This design was run with a modified .lib file in place of the original IHP SG13G2 PDK's. Gate delays, capacitances and power were changed (see the excerpt below), so these are not the results of the original IHP SG13G2. The PDK's .lef, .gds and wire RC files are unchanged.

`config.mk`:
```
export PLATFORM = ihp-sg13g2
export DESIGN_NAME = wb_cmd_master
export DESIGN_NICKNAME = d
export VERILOG_FILES = /design/src/rtl/wb_master_pkg.sv /design/src/rtl/wb_timeout_ctr.sv /design/src/rtl/wb_cmd_master.sv
export SDC_FILE = /design/constraint.sdc
export NUM_CORES = 1
export LEC_CHECK = 0
export ABC_CLOCK_PERIOD_IN_PS = 1530
export BUFFER_PORTS_ARGS = -buffer_cell sg13g2_buf_2
export CAP_MARGIN = 10
export CORE_MARGIN = 22
export CORE_UTILIZATION = 35
export CTS_BUF_LIST = sg13g2_buf_4 sg13g2_buf_8
export CTS_CLUSTER_DIAMETER = 50
export DETAILED_ROUTE_END_ITERATION = 10
export GPL_TIMING_DRIVEN = 0
export LIB_FILES = /design/modified/sg13g2_stdcell_typ_1p20V_25C.lib
export PLACE_DENSITY_LB_ADDON = 0.12
export SYNTH_ARGS = -nofsm -noshare
export SYNTH_HDL_FRONTEND = slang
export SYNTH_SLANG_ARGS = --single-unit
```
`constraint.sdc`:
```
create_clock -name wb_clk_i -period 1.53 [get_ports wb_clk_i]
set_clock_uncertainty 0.2 [all_clocks]
set_input_delay 0.2295 -clock wb_clk_i [delete_from_list [all_inputs] [get_ports wb_clk_i]]
set_output_delay 0.2295 -clock wb_clk_i [all_outputs]
set_load 0.05 [all_outputs]
```
`src/rtl/wb_master_pkg.sv`:
```
// Shared definitions for the Wishbone command master: FSM state encoding and
// response status codes.
package wb_master_pkg;

  typedef enum logic [1:0] {
    IDLE = 2'd0,
    BUS  = 2'd1,
    RESP = 2'd2
  } wb_state_e;

  // Plain constants so the state register stays a simple logic vector.
  localparam logic [1:0] S_IDLE = IDLE;
  localparam logic [1:0] S_BUS  = BUS;
  localparam logic [1:0] S_RESP = RESP;

  localparam logic [1:0] ST_OK      = 2'b00;
  localparam logic [1:0] ST_ERR     = 2'b01;
  localparam logic [1:0] ST_TIMEOUT = 2'b10;

endpackage

```
`src/rtl/wb_timeout_ctr.sv`:
```
// Saturating cycle counter for the bus phase; expired is high once the
// current edge completes TIMEOUT_CYCLES cycles of CYC. Used under WB_TIMEOUT_EN.
module wb_timeout_ctr #(
  parameter int TIMEOUT_CYCLES = 255
) (
  input  logic clk,
  input  logic rst_n,
  input  logic clear,
  input  logic enable,
  output logic expired
);

  localparam int W = $clog2(TIMEOUT_CYCLES + 1);
  localparam logic [W-1:0] LIMIT = W'(TIMEOUT_CYCLES - 1);
  localparam logic [W-1:0] MAX   = W'(TIMEOUT_CYCLES);

  logic [W-1:0] cnt;

  always_ff @(posedge clk or negedge rst_n) begin
    if (!rst_n) begin
      cnt <= '0;
    end else if (clear) begin
      cnt <= '0;
    end else if (enable && (cnt != MAX)) begin
      cnt <= cnt + 1'b1;
    end
  end

  // cnt holds the number of BUS edges already passed, so the edge that
  // sees cnt == TIMEOUT_CYCLES-1 closes the last allowed cycle.
  assign expired = (cnt >= LIMIT);

endmodule

```
`src/rtl/wb_cmd_master.sv`:
```
// Wishbone classic single-transfer initiator: one command in, one bus cycle,
// one response out. Define WB_TIMEOUT_EN to bound the bus phase (status 10).
module wb_cmd_master
  import wb_master_pkg::*;
#(
  parameter int TIMEOUT_CYCLES = 255
) (
  input  logic        wb_clk_i,
  input  logic        wb_rst_ni,
  input  logic        cmd_valid_i,
  output logic        cmd_ready_o,
  input  logic        cmd_we_i,
  input  logic [31:0] cmd_adr_i,
  input  logic [31:0] cmd_dat_i,
  input  logic [3:0]  cmd_sel_i,
  output logic        rsp_valid_o,
  input  logic        rsp_ready_i,
  output logic [31:0] rsp_dat_o,
  output logic [1:0]  rsp_status_o,
  output logic        wbm_cyc_o,
  output logic        wbm_stb_o,
  output logic        wbm_we_o,
  output logic [31:0] wbm_adr_o,
  output logic [31:0] wbm_dat_o,
  output logic [3:0]  wbm_sel_o,
  input  logic [31:0] wbm_dat_i,
  input  logic        wbm_ack_i,
  input  logic        wbm_err_i
);

  // Handshakes: a command transfers on the edge where cmd_valid_i & cmd_ready_o,
  // a response on the edge where rsp_valid_o & rsp_ready_i; the side holding
  // valid keeps its payload stable until that edge.

  logic [1:0] state;
  logic       accept;
  logic       timeout;

  assign accept = (state == S_IDLE) && cmd_valid_i && cmd_ready_o;

`ifdef WB_TIMEOUT_EN
  logic expired;

  wb_timeout_ctr #(
    .TIMEOUT_CYCLES(TIMEOUT_CYCLES)
  ) u_timeout_ctr (
    .clk    (wb_clk_i),
    .rst_n  (wb_rst_ni),
    .clear  (accept),
    .enable (state == S_BUS),
    .expired(expired)
  );

  assign timeout = expired;
`else
  // Without the timeout the parameter only keeps the interface uniform.
  logic unused_timeout_cycles;
  assign unused_timeout_cycles = ^TIMEOUT_CYCLES;
  assign timeout = 1'b0;
`endif

  always_ff @(posedge wb_clk_i or negedge wb_rst_ni) begin
    if (!wb_rst_ni) begin
      state        <= S_IDLE;
      cmd_ready_o  <= 1'b0;
      rsp_valid_o  <= 1'b0;
      rsp_dat_o    <= '0;
      rsp_status_o <= ST_OK;
      wbm_cyc_o    <= 1'b0;
      wbm_stb_o    <= 1'b0;
      wbm_we_o     <= 1'b0;
      wbm_adr_o    <= '0;
      wbm_dat_o    <= '0;
      wbm_sel_o    <= '0;
    end else begin
      case (state)
        S_IDLE: begin
          cmd_ready_o <= 1'b1;
          if (accept) begin
            cmd_ready_o <= 1'b0;
            wbm_cyc_o   <= 1'b1;
            wbm_stb_o   <= 1'b1;
            wbm_we_o    <= cmd_we_i;
            wbm_adr_o   <= cmd_adr_i;
            wbm_dat_o   <= cmd_dat_i;
            wbm_sel_o   <= cmd_sel_i;
            state       <= S_BUS;
          end
        end
        S_BUS: begin
          // ACK beats ERR, and both beat a timeout landing on the same edge.
          if (wbm_ack_i || wbm_err_i || timeout) begin
            wbm_cyc_o   <= 1'b0;
            wbm_stb_o   <= 1'b0;
            rsp_valid_o <= 1'b1;
            state       <= S_RESP;
            if (wbm_ack_i) begin
              rsp_dat_o    <= wbm_we_o ? 32'h0 : wbm_dat_i;
              rsp_status_o <= ST_OK;
            end else if (wbm_err_i) begin
              rsp_dat_o    <= 32'h0;
              rsp_status_o <= ST_ERR;
            end else begin
              rsp_dat_o    <= 32'h0;
              rsp_status_o <= ST_TIMEOUT;
            end
          end
        end
        S_RESP: begin
          if (rsp_ready_i) begin
            rsp_valid_o <= 1'b0;
            cmd_ready_o <= 1'b1;
            state       <= S_IDLE;
          end
        end
        default: begin
          state <= S_IDLE;
        end
      endcase
    end
  end

endmodule
```
`ihp-sg13g2_excerpts/config.mk`:
```
# From ihp-sg13g2/config.mk (excerpt)
# The design's config.mk overrides what is set with ?=.
export DONT_USE_CELLS += \
sg13g2_lgcp_1 \
sg13g2_sighold \
sg13g2_slgcp_1 \
sg13g2_dfrbp_2
export MIN_ROUTING_LAYER    ?= Metal2
export MAX_ROUTING_LAYER    ?= Metal5
```
`ihp-sg13g2_excerpts/tech.lef`:
```
# From ihp-sg13g2/lef/sg13g2_tech.lef (excerpt)
LAYER Metal2
  TYPE ROUTING ;
  DIRECTION VERTICAL ;
  PITCH 0.48 ;
  WIDTH 0.20 ;
END Metal2
LAYER Metal3
  TYPE ROUTING ;
  DIRECTION HORIZONTAL ;
  PITCH 0.42 ;
  WIDTH 0.20 ;
END Metal3
LAYER Metal4
  TYPE ROUTING ;
  DIRECTION VERTICAL ;
  PITCH 0.48 ;
  WIDTH 0.20 ;
END Metal4
LAYER Metal5
  TYPE ROUTING ;
  DIRECTION HORIZONTAL ;
  PITCH 0.42 ;
  WIDTH 0.20 ;
END Metal5
# From ihp-sg13g2/lef/sg13g2_stdcell.lef (excerpt)
SITE CoreSite
  CLASS CORE ;
  SIZE 0.48 BY 3.78 ;
END CoreSite
```
`ihp-sg13g2_excerpts/setRC.tcl`:
```
# From ihp-sg13g2/setRC.tcl (excerpt)
# Resistance in kohm and capacitance in pF, per um of wire. Final timing uses extracted values instead.
set_layer_rc -layer Metal2 -resistance 2.53519E-03 -capacitance 1.69121E-04
set_layer_rc -layer Metal3 -resistance 1.54329E-03 -capacitance 1.82832E-04
set_layer_rc -layer Metal4 -resistance 6.31424E-04 -capacitance 1.66454E-04
set_layer_rc -layer Metal5 -resistance 6.84051E-04 -capacitance 8.57431E-05
set_wire_rc -signal -resistance 2.07259E-03 -capacitance 1.73072E-04
set_wire_rc -clock -resistance 2.48603E-03 -capacitance 1.44812E-04
```
`ihp-sg13g2_excerpts/modified/cells.lib`:
```
/* modified .lib (not the original values) */
/* An excerpt, not the whole library; the values are the modified ones that the flow read. It holds,
   for a selection of cell families, the type with the most total area after synthesis (run 1). It
   also covers part of the worst setup path after synthesis (run 1). Some of that path's arcs have
   their delay table, with only the index points near the path's slews and loads. Where several
   tables fit an arc's edges, the slowest sets its delay; tables that set no delay on this path are
   left out. The other tables are samples, cut to their first index points. Other cells, attributes
   and tables are omitted. */
/* /design/modified/sg13g2_stdcell_typ_1p20V_25C.lib (modified) */
library (sg13g2_stdcell_typ_1p20V_25C) {
  delay_model : table_lookup;
  capacitive_load_unit (1,pf);
  leakage_power_unit : "1pW";
  time_unit : "1ns";
  voltage_unit : "1V";
  nom_voltage : 1.2;
  power_lut_template (POWER_7x7ds1) {
    variable_1 : input_transition_time;
    variable_2 : total_output_net_capacitance;
  }
  lu_table_template (TIMING_DELAY_7x7ds1) {
    variable_1 : input_net_transition;
    variable_2 : total_output_net_capacitance;
  }
  power_lut_template (passive_POWER_7x1ds1) {
    variable_1 : input_transition_time;
  }
  cell (sg13g2_a21oi_1) {
    area : 9.072;
    cell_leakage_power : 85.8578;
    pin (Y) {
      direction : "output";
      function : "!((A1*A2)+B1)";
      timing () {
        related_pin : "A1";
        timing_sense : negative_unate;
        timing_type : combinational;
        cell_rise (TIMING_DELAY_7x7ds1) {
          index_1 ("0.0186, 0.0966");
          index_2 ("0.001, 0.0234");
          values ( \
            "0.059576, 0.226953", \
            "0.0922627, 0.268176" \
          );
        }
      }
    }
    pin (A1) {
      direction : "input";
      capacitance : 0.00265225;
    }
    pin (A2) {
      direction : "input";
      capacitance : 0.00268355;
    }
    pin (B1) {
      direction : "input";
      capacitance : 0.0025329;
    }
  }
  cell (sg13g2_and2_1) {
    area : 9.072;
    cell_leakage_power : 122.473;
    pin (X) {
      direction : "output";
      function : "(A*B)";
      timing () {
        related_pin : "A";
        timing_sense : positive_unate;
        timing_type : combinational;
        cell_rise (TIMING_DELAY_7x7ds1) {
          index_1 ("0.0186, 0.0966");
          index_2 ("0.001, 0.0234, 0.039");
          values ( \
            "0.0702754, 0.143187, 0.189512", \
            "0.104396, 0.17834, 0.224584" \
          );
        }
      }
    }
    pin (A) {
      direction : "input";
      capacitance : 0.00223745;
    }
    pin (B) {
      direction : "input";
      capacitance : 0.00223179;
    }
  }
  cell (sg13g2_buf_16) {
    area : 45.36;
    cell_leakage_power : 983.627;
    pin (X) {
      direction : "output";
      function : "A";
      timing () {
        related_pin : "A";
        timing_sense : positive_unate;
        timing_type : combinational;
        cell_fall (TIMING_DELAY_7x7ds1) {
          index_1 ("0.0186, 0.0966");
          index_2 ("0.001, 0.3744");
          values ( \
            "0.0492359, 0.101057", \
            "0.0781225, 0.130953" \
          );
        }
      }
    }
    pin (A) {
      direction : "input";
      capacitance : 0.0161974;
    }
  }
  cell (sg13g2_buf_8) {
    area : 23.5872;
    pin (X) {
      direction : "output";
      function : "A";
      timing () {
        related_pin : "A";
        timing_sense : positive_unate;
        timing_type : combinational;
        cell_fall (TIMING_DELAY_7x7ds1) {
          index_1 ("0.0186, 0.0966, 0.174");
          index_2 ("0.001, 0.1872, 0.312");
          values ( \
            "0.0491718, 0.100296, 0.128156", \
            "0.0781544, 0.130222, 0.158129", \
            "0.0974509, 0.151206, 0.179125" \
          );
        }
      }
    }
    pin (A) {
      direction : "input";
      capacitance : 0.00813749;
    }
  }
  cell (sg13g2_dfrbpq_1) {
    area : 48.9888;
    cell_leakage_power : 536.042;
    pin (Q) {
      direction : "output";
      function : "IQ";
      timing () {
        related_pin : "CLK";
        timing_sense : non_unate;
        timing_type : rising_edge;
        cell_rise (TIMING_DELAY_7x7ds1) {
          index_1 ("0.0186, 0.0966");
          index_2 ("0.039, 0.0648, 0.108");
          values ( \
            "0.256926, 0.32664, 0.442595", \
            "0.29404, 0.363407, 0.479439" \
          );
        }
      }
    }
    pin (CLK) {
      direction : "input";
      capacitance : 0.00204956;
      internal_power () {
        rise_power (passive_POWER_7x1ds1) {
          index_1 ("0.0186, 0.0966, 0.174");
          values ( \
            "0.0128143, 0.0123662, 0.0123968" \
          );
        }
      }
    }
    pin (D) {
      direction : "input";
      capacitance : 0.00105052;
    }
    pin (RESET_B) {
      direction : "input";
      capacitance : 0.00376413;
    }
    ff (IQ,IQN) {
      clear : "RESET_B'";
      clocked_on : "CLK";
      next_state : "D";
    }
  }
  cell (sg13g2_inv_1) {
    area : 5.4432;
    cell_leakage_power : 46.6224;
    pin (Y) {
      direction : "output";
      function : "!(A)";
      timing () {
        related_pin : "A";
        timing_sense : negative_unate;
        timing_type : combinational;
        cell_rise (TIMING_DELAY_7x7ds1) {
          index_1 ("0.0186, 0.0966, 0.174");
          index_2 ("0.001, 0.0234");
          values ( \
            "0.0275567, 0.113762", \
            "0.0533768, 0.170688", \
            "0.0662755, 0.21578" \
          );
        }
      }
    }
    pin (A) {
      direction : "input";
      capacitance : 0.00229396;
    }
  }
  cell (sg13g2_mux2_1) {
    area : 18.144;
    cell_leakage_power : 162.584;
    pin (X) {
      direction : "output";
      function : "(!S*A0)+(S*A1)";
      timing () {
        related_pin : "S";
        timing_sense : negative_unate;
        timing_type : combinational;
        when : "(A0 * !A1)";
        cell_rise (TIMING_DELAY_7x7ds1) {
          index_1 ("0.0186, 0.0966, 0.174");
          index_2 ("0.001, 0.0234");
          values ( \
            "0.173343, 0.277206", \
            "0.223295, 0.327313", \
            "0.25436, 0.358339" \
          );
        }
      }
      internal_power () {
        related_pin : "S";
        rise_power (POWER_7x7ds1) {
          index_1 ("0.0186, 0.0966");
          index_2 ("0.001, 0.0234, 0.039");
          values ( \
            "0.00934907, 0.00974109, 0.00976942", \
            "0.00925499, 0.00962713, 0.00968728" \
          );
        }
      }
    }
    pin (A0) {
      direction : "input";
      capacitance : 0.00236347;
    }
    pin (A1) {
      direction : "input";
      capacitance : 0.00245192;
    }
    pin (S) {
      direction : "input";
      capacitance : 0.00429276;
    }
  }
  cell (sg13g2_nand2b_1) {
    area : 9.072;
    cell_leakage_power : 75.8846;
    pin (Y) {
      direction : "output";
      function : "!(!A_N*B)";
    }
    pin (A_N) {
      direction : "input";
      capacitance : 0.00165921;
    }
    pin (B) {
      direction : "input";
      capacitance : 0.00223877;
    }
  }
  cell (sg13g2_nand3_1) {
    area : 9.072;
    pin (Y) {
      direction : "output";
      function : "!(A*B*C)";
      timing () {
        related_pin : "A";
        timing_sense : negative_unate;
        timing_type : combinational;
        cell_fall (TIMING_DELAY_7x7ds1) {
          index_1 ("0.174, 0.3294, 0.6408");
          index_2 ("0.001, 0.0234, 0.039");
          values ( \
            "0.0839205, 0.247282, 0.340819", \
            "0.105983, 0.304983, 0.407802", \
            "0.138031, 0.393655, 0.516717" \
          );
        }
      }
    }
    pin (A) {
      direction : "input";
      capacitance : 0.00213103;
    }
    pin (B) {
      direction : "input";
      capacitance : 0.00222702;
    }
    pin (C) {
      direction : "input";
      capacitance : 0.00220459;
    }
  }
  cell (sg13g2_nor2b_1) {
    area : 9.072;
    cell_leakage_power : 87.2729;
    pin (Y) {
      direction : "output";
      function : "!(A+!B_N)";
      timing () {
        related_pin : "A";
        timing_sense : negative_unate;
        timing_type : combinational;
        cell_rise (TIMING_DELAY_7x7ds1) {
          index_1 ("0.0186, 0.0966, 0.174");
          index_2 ("0.001, 0.0234");
          values ( \
            "0.0282576, 0.13447", \
            "0.0466033, 0.162688", \
            "0.056493, 0.189442" \
          );
        }
      }
    }
    pin (A) {
      direction : "input";
      capacitance : 0.00306965;
    }
    pin (B_N) {
      direction : "input";
      capacitance : 0.00237923;
    }
  }
  cell (sg13g2_o21ai_1) {
    area : 9.072;
    cell_leakage_power : 135.505;
    pin (Y) {
      direction : "output";
      function : "!((A1+A2)*B1)";
      timing () {
        related_pin : "A1";
        timing_sense : negative_unate;
        timing_type : combinational;
        cell_rise (TIMING_DELAY_7x7ds1) {
          index_1 ("0.0186, 0.0966");
          index_2 ("0.001, 0.0234, 0.039");
          values ( \
            "0.0675099, 0.225863, 0.334294", \
            "0.0963018, 0.258592, 0.367309" \
          );
        }
      }
      internal_power () {
        related_pin : "B1";
        rise_power (POWER_7x7ds1) {
          index_1 ("0.0186, 0.0966, 0.174");
          index_2 ("0.001, 0.0234");
          values ( \
            "0.00176066, 0.00229458", \
            "0.00160122, 0.0020492", \
            "0.00175537, 0.00189881" \
          );
        }
      }
    }
    pin (A1) {
      direction : "input";
      capacitance : 0.00300068;
    }
    pin (A2) {
      direction : "input";
      capacitance : 0.00297313;
    }
    pin (B1) {
      direction : "input";
      capacitance : 0.00285657;
    }
  }
}
```
The following results are with the modified .lib, not the original.
; Use of the excerpt's cells after synthesis (run 1)
[synth_cells_by_type]
columns = cell_type, n, total_area_um2
row1 = dfrbpq_1, 108, 5290.8
row2 = mux2_1, 67, 1215.6
row3 = o21ai_1, 68, 616.9
row4 = buf_16, 7, 317.5
row5 = inv_1, 35, 190.5
row6 = nand2b_1, 3, 27.2
row7 = buf_8, 1, 23.6
row8 = a21oi_1, 2, 18.1
row9 = and2_1, 2, 18.1
row10 = nor2b_1, 2, 18.1
row11 = nand3_1, 1, 9.1
row12 = other types (7), 21, 192.3
row13 = all cells, 317, 7938.0

; Slew, load and delay along the worst setup path after synthesis (run 1)
; OpenSTA, ideal clock, no wires.
[synth_launch]
path_type = register to register
launch_clk_at_ns = 0.0000
[synth_arcs]
columns = cell_type, arc, edge_in_out, input_slew_ns, output_load_pF, cell_delay_ns, t_out_ns
row1 = dfrbpq_1, CLK to Q, rise to rise, 0.0000, 0.0545, 0.2900, 0.2900
row2 = nand3_1, A to Y, rise to fall, 0.2209, 0.0080, 0.1450, 0.4350
row3 = buf_8, A to X, fall to fall, 0.1182, 0.1200, 0.1171, 0.5521
row4 = buf_16, A to X, fall to fall, 0.0482, 0.0425, 0.0660, 0.6181
row5 = mux2_1, S to X, fall to rise, 0.0194, 0.0010, 0.1740, 0.7922
[synth_path_end]
arrival_time_ns = 0.7922
t_required_ns = 1.2078
path_slack_ns = 0.4156

The following results are with the modified .lib, not the original.
==> impl_metrics.json, run 1 <==
{
  "yosys-top-cells-area": "dfrbpq_1 (67%), mux2_1 (15%), o21ai_1 (7.8%), buf_16 (4.0%), inv_1 (2.4%)",
  "core_um2": 22150,
  "antenna_found_initial": 0,
  "initial_core_util_pct": 35.84,
  "place_inst": 566,
  "min_period_over_period_pct": 95.48,
  "clock_latency_ns": 0.17,
  "first_global_vias": 3577,
  "status": "finished, violations left",
  "ys_seq_elements": 108,
  "drv_cap": 0,
  "hold_slack_ns": 0.02724,
  "synth_cells": 317,
  "io_buffer_count": 213,
  "post-route-drc-count": 0,
  "rr_startpoint": "state[0]$_DFFE_PN0P_",
  "reg2reg_depth": 7,
  "critPathKind": "register to register",
  "worst_slew_pin_slew_ns": 0.2675,
  "die_h_um": 194.6,
  "power_switching_mw": 3.922,
  "r2r_slack_ns": 0.07,
  "dp_hpwl_mm": 15.95,
  "postCtsSetupBuffers": 0,
  "nFillCells": 1294,
  "hold_viol_final": 0,
  "drive_above_1_share_pct": 41.46,
  "clkTransAtPathRegs_ns": 0.02,
  "diodes": 0,
  "fin_util_pct": 47.96,
  "vias": 3236,
  "ant_nets": 0,
  "instances_no_fill": 591,
  "drt-initial-drc-count": 113,
  "crit_slowest_cell": "mux2_1",
  "worstPathMaxFanout": 8,
  "synth_area_um2": 7938,
  "drv_fanout": 1,
  "end_kind": "register",
  "die_area_um2": 37870,
  "synth-warning-count": 1,
  "fin_setup_tns_ns": 0,
  "power.density_nw_per_um2": 1315,
  "via_per_inst": 5.475,
  "slew_violations": 0,
  "power_frac_comb_pct": 38.6,
  "cts_tree": "built",
  "wl_per_cell_um": 33.02,
  "synth_nets": 424,
  "num_io_pins": 214,
  "taps": 0,
  "seq_area_frac_synth_pct": 66.65,
  "track_usage_pct": 6.863,
  "hold_path_class": "primary input to register",
  "crit_chain": "nor2_2 -> nand3_1 -> buf_8 -> buf_2 -> buf_16 -> buf_1 -> mux2_1",
  "final_nets": 696,
  "internal-power_mw": 10.05,
  "drt_first_pass_iters": 4,
  "grt_max_degree": 17,
  "setup_viol": 0,
  "hp-start": "wbm_dat_i[9]",
  "htreeDepth": 4,
  "worstPathRequired_ns": 1.38,
  "worstPathBufferInverterCount": 4,
  "clkPwrFrac_pct": 13.1,
  "worstHoldPathCells": 3,
  "critical_path.max_stage_delay_ns": 0.31,
  "row_count": 39,
  "synth_cell_types": 18,
  "cts_sinks": 108,
  "slew_headroom_pct": 89.33,
  "grt_overflow": 0,
  "gp_congestion": 0.6062,
  "clk_path_buf_depth": 2,
  "violations": "fanout limit",
  "yosysTopAreaCellShare_pct": 66.65,
  "synth.largest_area_cell": "dfrbpq_1",
  "drt_wl_total_mm": 19.51,
  "hold_path_end": "rsp_dat_o[9]$_DFFE_PN0P_",
  "rsz0062_at_grt": "no",
  "period_needed_ns": 1.461,
  "grt_first_pass_wirelength_mm": 28.30,
  "power_leakage_nw": 681.1,
  "path_delay_family": "buffers and inverters",
  "synthToLayoutAreaGrowth_pct": 33.81,
  "p_seq_share_pct": 48.3,
  "die_w_um": 194.6,
  "cts_made_buffers": 17,
  "report.power.total_mw": 13.97,
  "startpoint_type": "register",
  "root_buffer": "buf_8",
  "arrival_ns": 1.31,
  "ir_drop_v": 0.007270,
  "swShare_pct": 28.07,
  "max_freq_mhz": 684.5,
  "worstReg2RegEnd": "wbm_dat_o[18]$_DFFE_PN0P_",
  "avgSynthCellArea_um2": 25.04
}
==> logic make-up after synthesis <==
logic type | Yosys count | synth area share [%]
DFF | 108 | 66.65
AOI/OAI and AO/OA | 70 | 8.000
muxes | 69 | 15.82
buffers and inverters | 55 | 7.863
and+or+nand+nor | 15 | 1.669
==> power groups by stage <==
stage               Combinational (mW)  Sequential, mW  Clock [mW]
floorplan                         1.69            8.66           0
CTS                               5.47            6.77        1.87
detailed placement                5.48            6.79           0
global route                      5.67            6.85        1.96
global placement                  5.34            6.77           0
finish                            5.40            6.75        1.83
==> layer usage <==
metal | share of wire, % | wire, um | vias up | track usage (%)
Metal5 | 0 | 0 | - | 0
Metal4 | 0.67 | 130 | 0 | 0.04647
Metal3 | 47 | 9162 | 24 | 11.47
Metal2 | 52 | 10220 | 1510 | 16.48
Metal1 | - | - | 1702 | -
==> worst max-delay path by stage <==
stage	endpoint	start	cells past startpoint
detailed placement	wbm_dat_o[0]$_DFFE_PN0P_	cmd_valid_i	7
CTS	wbm_dat_o[3]$_DFFE_PN0P_	state[0]$_DFFE_PN0P_	7
global placement	wbm_adr_o[14]$_DFFE_PN0P_	wb_rst_ni	1
finish	wbm_dat_o[18]$_DFFE_PN0P_	state[0]$_DFFE_PN0P_	7
floorplan	wbm_we_o$_DFFE_PN0P_	cmd_ready_o$_DFFE_PN0P_	4
global route	wbm_dat_o[18]$_DFFE_PN0P_	state[0]$_DFFE_PN0P_	7
==> layout make-up <==
cell class	count	area (um^2)	area share [%]
timing repair buffer	253	2261	21.28
clock buffer	17	401.0	3.775
clock inverter	4	21.77	0.2050
sequential	108	5291	49.81
inverter	35	190.5	1.794
buffer	20	433.6	4.083
multi-input combinational	154	2023	19.05
==> state kept, by name (all words and copies together) (netlist names) <==
name and flops:
cmd_ready_o 1, rsp_dat_o 32, rsp_status_o 2, rsp_valid_o 1, state 2, wbm_adr_o 32
wbm_dat_o 32, wbm_sel_o 4, wbm_stb_o 1, wbm_we_o 1
==> layout by cell type (no fill, tap or decap) <==
master / count
buf_16: 7
nor2b_1: 2
nor2_2: 1
a21oi_1: 2
and2_1: 2
nand3_1: 1
nand2b_1: 3
inv_1: 39
dlygate4sd3_1: 4
o21ai_1: 68
mux2_2: 2
dfrbpq_1: 108
nand2_1: 3
buf_2: 217
nand3b_1: 1
mux2_1: 67
buf_1: 44
buf_8: 18
nor2_1: 2
==> what timing repair did <==
action                     CTS  global route
hold buffers                 2             2
setup endpoints to repair   55             0
hold endpoints to repair     2             2
resized for setup            1             0
==> through the flow <==
step	setup WS, ns	cell area (um^2)
floorplan	0.4156	7938
global placement	-0.01073	9870
detailed placement	-0.1681	10130
CTS	0.04246	10590
global route	0.0007691	10620
finish	0.06918	10620
==> Yosys cell counts <==
cell,number
nor2_1,2
nor2b_1,2
buf_16,7
nand3_1,1
mux2_2,2
buf_1,9
buf_8,1
a21oi_1,2
dfrbpq_1,108
nand2b_1,3
nand2_1,3
o21ai_1,68
mux2_1,67
nand3b_1,1
buf_2,3
nor2_2,1
and2_1,2
inv_1,35
==> worst min-delay path: cells and delay by family <==
kind	cells	cell delay, ns
buffers and inverters	2	0.07
AOI/OAI and AO/OA	1	0.05
(Power assumes the default switching activity.)
==> run 2, diff against run 1 <==
- ABC_AREA: unset -> 1
The following results are with the modified .lib, not the original.
==> impl_metrics.json, run 2 <==
{
  "violations": "fanout limit",
  "crit_path_end": "wbm_adr_o[25]$_DFFE_PN0P_",
  "layout_commonest_cell": "buf_2",
  "grt_overflow": 0,
  "post_cts_resize_count": 0,
  "yosys-mux-area-fraction_pct": 0,
  "cp.depth": 7,
  "grt_max_degree": 17,
  "yosys.area_share.simple_pct": 34.16,
  "final_cell_mix": "buf_2 (224), nand2_1 (180), dfrbpq_1 (108)",
  "place_inst": 767,
  "slew_headroom_pct": 92.23,
  "startpoint": "state[1]$_DFFE_PN0P_",
  "setup_viol": 0,
  "root_buffer": "buf_8",
  "report.power.total_mw": 14.67,
  "hold_slack_ns": 0.01059,
  "final_cell_area_um2": 12300,
  "first_global_vias": 4723,
  "via_per_inst": 5.132,
  "hold_path_class": "primary input to register",
  "track_usage_pct": 7.741,
  "power_switching_mw": 4.505,
  "swShare_pct": 30.71,
  "num_io_pins": 214,
  "core_um2": 24400,
  "power_frac_comb_pct": 40.6,
  "nFillCells": 1412,
  "crit_chain": "nor2_2 -> buf_1 -> buf_1 -> buf_2 -> buf_1 -> nand3_1 -> nand2_1",
  "status": "finished, violations left",
  "startpoint_type": "register",
  "io_buffer_count": 213,
  "slew_violations": 0,
  "htreeDepth": 4,
  "reg2reg_depth": 7,
  "cts_sinks": 108,
  "taps": 0,
  "wl_per_cell_um": 28.00,
  "max_freq_mhz": 775.5,
  "die_h_um": 201.7,
  "rr_startpoint": "state[1]$_DFFE_PN0P_",
  "worstPathRequired_ns": 1.39,
  "synth_comb_area_leader": "simple AND/OR/NAND/NOR gates",
  "ir_drop_v": 0.02996,
  "drt-metal2-wl_mm": 12.95,
  "synth_flop_cell": "dfrbpq_1",
  "arrival_ns": 1.15,
  "ant_nets": 0,
  "cts_made_buffers": 17,
  "critical_path.max_stage_delay_ns": 0.21,
  "cpMostUsedCell": "buf_1",
  "p_seq_share_pct": 46.9,
  "synth-compound-area-share_pct": 0.3126,
  "synth_nets": 612,
  "drv_fanout": 1,
  "yosys-top-cells-count": "nand2_1 (180), dfrbpq_1 (108), nand3_1 (69)",
  "synth_area_um2": 8705,
  "worst_slew_pin_slew_ns": 0.1947,
  "yosysTopAreaCellShare_pct": 60.78,
  "top_regs": "rsp_dat_o (32), wbm_adr_o (32), wbm_dat_o (32)",
  "worstReg2RegEnd": "wbm_adr_o[25]$_DFFE_PN0P_",
  "power.density_nw_per_um2": 1193,
  "drt-initial-drc-count": 139,
  "clock_latency_ns": 0.17,
  "final_nets": 947,
  "synthToLayoutAreaGrowth_pct": 41.27,
  "synth-warning-count": 1,
  "dpl_cell_area_um2": 10990,
  "clkTransAtPathRegs_ns": 0.02,
  "r2r_slack_ns": 0.24,
  "ys_seq_elements": 108,
  "avgSynthCellArea_um2": 17.24,
  "diodes": 0,
  "rsz0062_at_grt": "no",
  "drive_above_1_share_pct": 36.70,
  "post-route-drc-count": 0,
  "antenna_found_initial": 0,
  "worstPathMaxFanout": 8,
  "grt_first_pass_wirelength_mm": 35.13,
  "path_delay_family": "buffers and inverters",
  "end_kind": "register",
  "synth_cells": 505,
  "cts_tree": "built",
  "die_area_um2": 40690,
  "clkPwrFrac_pct": 12.5,
  "fin_setup_tns_ns": 0,
  "synth_xor_area_share_pct": 0,
  "internal-power_mw": 10.17,
  "drv_cap": 0,
  "min_period_over_period_pct": 84.28,
  "wl_metal4_um": 222,
  "dp_hpwl_mm": 18.80,
  "worstPathBufferInverterCount": 4,
  "synth_cell_types": 17,
  "drt_first_pass_iters": 6,
  "synth_most_common_cell": "nand2_1",
  "row_count": 41,
  "hold_viol_final": 0,
  "vias": 4321,
  "clk_path_buf_depth": 2,
  "postCtsSetupBuffers": 0,
  "synth.largest_area_cell": "dfrbpq_1",
  "initial_core_util_pct": 35.68,
  "die_w_um": 201.7,
  "gp_congestion": 0.5853,
  "period_needed_ns": 1.289,
  "instances_no_fill": 842,
  "critPathKind": "register to register",
  "wl_metal3_mm": 10.40,
  "crit_slowest_cell": "dfrbpq_1",
  "drt_wl_total_mm": 23.58,
  "yosys-top-cells-area": "dfrbpq_1 (61%), nand2_1 (15%), nand3_1 (7.2%), nand2_2 (7.1%), nor2b_1 (3.6%)",
  "power_leakage_nw": 713.4,
  "seq_area_frac_synth_pct": 60.78
}
run 2: kinds of logic (layout without fill, tap and decap cells):
logic type             after synthesis  after routing
AO/OA/AOI/OAI                        3              3
buffers and inverters               42            379
flip-flops                         108            108
AND/OR/NAND/NOR                    352            352
run 2: worst min path at each step:
stage	startpoint	to	cells past startpoint
6_report	cmd_dat_i[4]	wbm_dat_o[4]$_DFFE_PN0P_	3
2_1_floorplan	wb_rst_ni	cmd_ready_o$_DFFE_PN0P_	0
3_5_place_dp	rsp_status_o[1]$_DFFE_PN0P_	rsp_status_o[1]$_DFFE_PN0P_	1
3_3_place_gp	rsp_status_o[1]$_DFFE_PN0P_	rsp_status_o[1]$_DFFE_PN0P_	1
4_1_cts	cmd_adr_i[9]	wbm_adr_o[9]$_DFFE_PN0P_	3
5_1_grt	cmd_dat_i[20]	wbm_dat_o[20]$_DFFE_PN0P_	3
run 2: stage by stage:
| step | worst slack (ns) | utilization (%) |
|---|---|---|
| 2_1_floorplan | 0.4609 | - |
| 3_3_place_gp | -0.01091 | 43.60 |
| 3_5_place_dp | 0.1749 | 45.06 |
| 4_1_cts | 0.2399 | 50.07 |
| 5_1_grt | 0.1363 | 50.40 |
| 6_report | 0.2406 | 50.40 |
run 2: cell type report:
class | instances | area, um^2 | share of cell area (%)
inverters | 9 | 74.39 | 0.6049
repair buffers | 316 | 3170 | 25.77
flip-flops and latches | 108 | 5291 | 43.02
clock buffers | 17 | 401.0 | 3.261
plain buffers | 33 | 339.3 | 2.759
multi-input cells | 355 | 3001 | 24.40
clock inverters | 4 | 21.77 | 0.1770
run 2: timing repair:
| action | in CTS | in global routing |
|---|---|---|
| endpoints found under the hold margin | 49 | 5 |
| endpoints found under the setup margin | 0 | 0 |
| hold buffers | 49 | 5 |
run 2: power groups by stage:
stage / combinational, mW / sequential [mW] / clock (mW)
final: 5.96 / 6.88 / 1.83
after global routing: 6.40 / 6.98 / 1.96
after CTS: 6.04 / 6.89 / 1.88
after detailed placement: 5.93 / 6.91 / 0
after global placement: 5.67 / 6.88 / 0
after floorplan: 1.74 / 8.84 / 0
run 2: worst register-to-register path: cells and delay by family, from the launching register on:
kind / cells / stage delay (ns)
buffers and inverters: 4 / 0.47
and+or+nand+nor: 3 / 0.30
DFF: 1 / 0.21
run 2: metal layers:
layer	part of all wire (%)	vias up	GRT usage, %
Metal5	0	-	0
Metal4	0.94	0	0
Metal3	44	40	12.47
Metal2	55	1937	19.24
Metal1	-	2344	-
==> run 3, diff against run 2 <==
- ABC_CLOCK_PERIOD_IN_PS: 1530 -> 1100
- clock period: 1.53 -> 1.1 ns (I/O delays scaled with it)
The following results are with the modified .lib, not the original.
==> impl_metrics.json, run 3 (synthesis gave the netlist of run 2 again) <==
{
  "status": "finished, violations left",
  "violations": "fanout limit",
  "cpMostUsedCell": "dlygate4sd3_1",
  "via_per_inst": 5.017,
  "startpoint_type": "primary input",
  "min_period_over_period_pct": 98.91,
  "end_kind": "register",
  "hold_viol_final": 0,
  "final_nets": 1003,
  "dp_hpwl_mm": 18.80,
  "final_cell_area_um2": 13300,
  "gp_congestion": 0.5853,
  "reg2reg_depth": 9,
  "num_io_pins": 214,
  "grt_max_degree": 17,
  "initial_core_util_pct": 35.68,
  "hold_path_class": "primary input to register",
  "rsz0062_at_grt": "yes",
  "grt_overflow": 0,
  "ant_nets": 0,
  "setup_viol": 0,
  "regArea_um2": 5294,
  "cts_made_buffers": 17,
  "synthToLayoutAreaGrowth_pct": 52.75,
  "diodes": 0,
  "arrival_ns": 0.95,
  "instances_no_fill": 898,
  "rr_startpoint": "state[1]$_DFFE_PN0P_",
  "crit_chain": "buf_2 -> dlygate4sd3_1 -> nor3_1 -> dlygate4sd3_1 -> nand2b_1",
  "multi_input_area_um2": 3001,
  "taps": 0,
  "ir_drop_v": 0.02828,
  "cts_sinks": 108,
  "dpl_cell_area_um2": 10990,
  "slew_headroom_pct": 93.27,
  "vias": 4505,
  "period_needed_ns": 1.088,
  "max_freq_mhz": 919.1,
  "first_global_vias": 4974,
  "drv_fanout": 1,
  "top_regs": "rsp_dat_o (32), wbm_adr_o (32), wbm_dat_o (32)",
  "htreeDepth": 4,
  "drt-metal2-wl_mm": 13.68,
  "worst_slew_pin_slew_ns": 0.1688,
  "drt_first_pass_iters": 4,
  "hp-start": "wbm_dat_i[21]",
  "io_buffer_count": 213,
  "nFillCells": 1337,
  "clk_path_buf_depth": 2,
  "cts_tree": "built",
  "post-route-drc-count": 0,
  "slew_violations": 0,
  "root_buffer": "buf_8",
  "antenna_found_initial": 0,
  "row_count": 41,
  "wl_per_cell_um": 27.35,
  "power_leakage_nw": 677.2,
  "die_h_um": 201.7,
  "place_inst": 767,
  "hold_path_end": "rsp_dat_o[21]$_DFFE_PN0P_",
  "wl_metal3_mm": 10.73,
  "worstPathRequired_ns": 0.96,
  "drv_cap": 0,
  "worstPathMaxFanout": 3,
  "grt_first_pass_wirelength_mm": 36.83,
  "die_area_um2": 40690,
  "worstReg2RegEnd": "wbm_dat_o[9]$_DFFE_PN0P_",
  "fin_setup_tns_ns": 0,
  "clock_latency_ns": 0.17,
  "wl_metal4_um": 155,
  "final_cell_mix": "buf_2 (249), nand2_1 (180), dfrbpq_1 (106)",
  "drive_above_1_share_pct": 38.75,
  "core_um2": 24400,
  "die_w_um": 201.7,
  "r2r_slack_ns": 0.05,
  "critical_path.max_stage_delay_ns": 0.30,
  "drt-initial-drc-count": 119,
  "path_delay_family": "buffers and inverters",
  "drt_wl_total_mm": 24.56,
  "layout_commonest_cell": "buf_2",
  "power.density_nw_per_um2": 1584,
  "worstPathBufferInverterCount": 3,
  "track_usage_pct": 8.035,
  "worstHoldPathCells": 4,
  "clkTransAtPathRegs_ns": 0.02,
  "crit_slowest_cell": "dlygate4sd3_1",
  "critPathKind": "primary input to register"
}
==> run 3: how the worst max path moves through the flow <==
stage	startpoint	cells after the start	to	slack (ns)
finish	wbm_ack_i	5	rsp_status_o[0]$_DFFE_PN0P_	0.01
global route	cmd_ready_o$_DFFE_PN0P_	9	wbm_dat_o[9]$_DFFE_PN0P_	-0.02
CTS	cmd_ready_o$_DFFE_PN0P_	8	wbm_adr_o[28]$_DFFE_PN0P_	0.001
detailed placement	wb_rst_ni	5	wbm_adr_o[27]$_DFFE_PN0P_	-0.19
global placement	wb_rst_ni	1	wbm_dat_o[20]$_DFFE_PN0P_	-0.38
floorplan	cmd_ready_o$_DFFE_PN0P_	7	wbm_adr_o[24]$_DFFE_PN0P_	0.03
==> run 3: tightest hold or removal path, delay by kind of cell <==
family | cells | cell delay [ns]
buf+inv | 1 | 0.04
simple gates | 3 | 0.13
==> run 3: cell type report <==
class | instances | share of cell area [%]
clock buffer | 17 | 3.015
inverter | 9 | 0.5731
sequential | 108 | 39.81
multi-input combinational | 355 | 22.57
timing repair buffer | 372 | 31.29
buffer | 33 | 2.579
clock inverter | 4 | 0.1637
==> run 3: through the flow <==
step / setup WS (ns) / utilization, % / power [mW] / hold slack [ns]
floorplan: 0.03085 / - / 14.71 / 0.05910
global placement: -0.3764 / 43.60 / 17.46 / 0.04243
detailed placement: -0.1916 / 45.06 / 17.85 / 0.04600
CTS: 0.001343 / 54.05 / 21.04 / 0.001219
global route: -0.02087 / 54.50 / 22.00 / 0.005116
finish: 0.01199 / 54.50 / 21.06 / 0.009674
==> run 3: timing repair <==
item | 4_1_cts | 5_1_grt
setup endpoints to repair | 103 | 96
resized for setup | 18 | 28
pin swaps | 2 | 3
endpoints found under the hold margin | 101 | 0
hold buffers | 102 | 0
setup buffers | 5 | 3
==> run 3: power breakdown <==
part	total [mW]	internal [mW]	switching (mW)
Combinational	8.94	3.96	4.98
Clock	2.54	1.71	0.836
Sequential	9.58	9.04	0.541
==> run 3: routing by layer <==
layer,GRT usage (%),part of all wire [%],vias up
Metal2,20.17,56,2015
Metal1,-,-,2457
Metal3,12.79,44,33
Metal4,0,0.63,0
Metal5,0,0,-
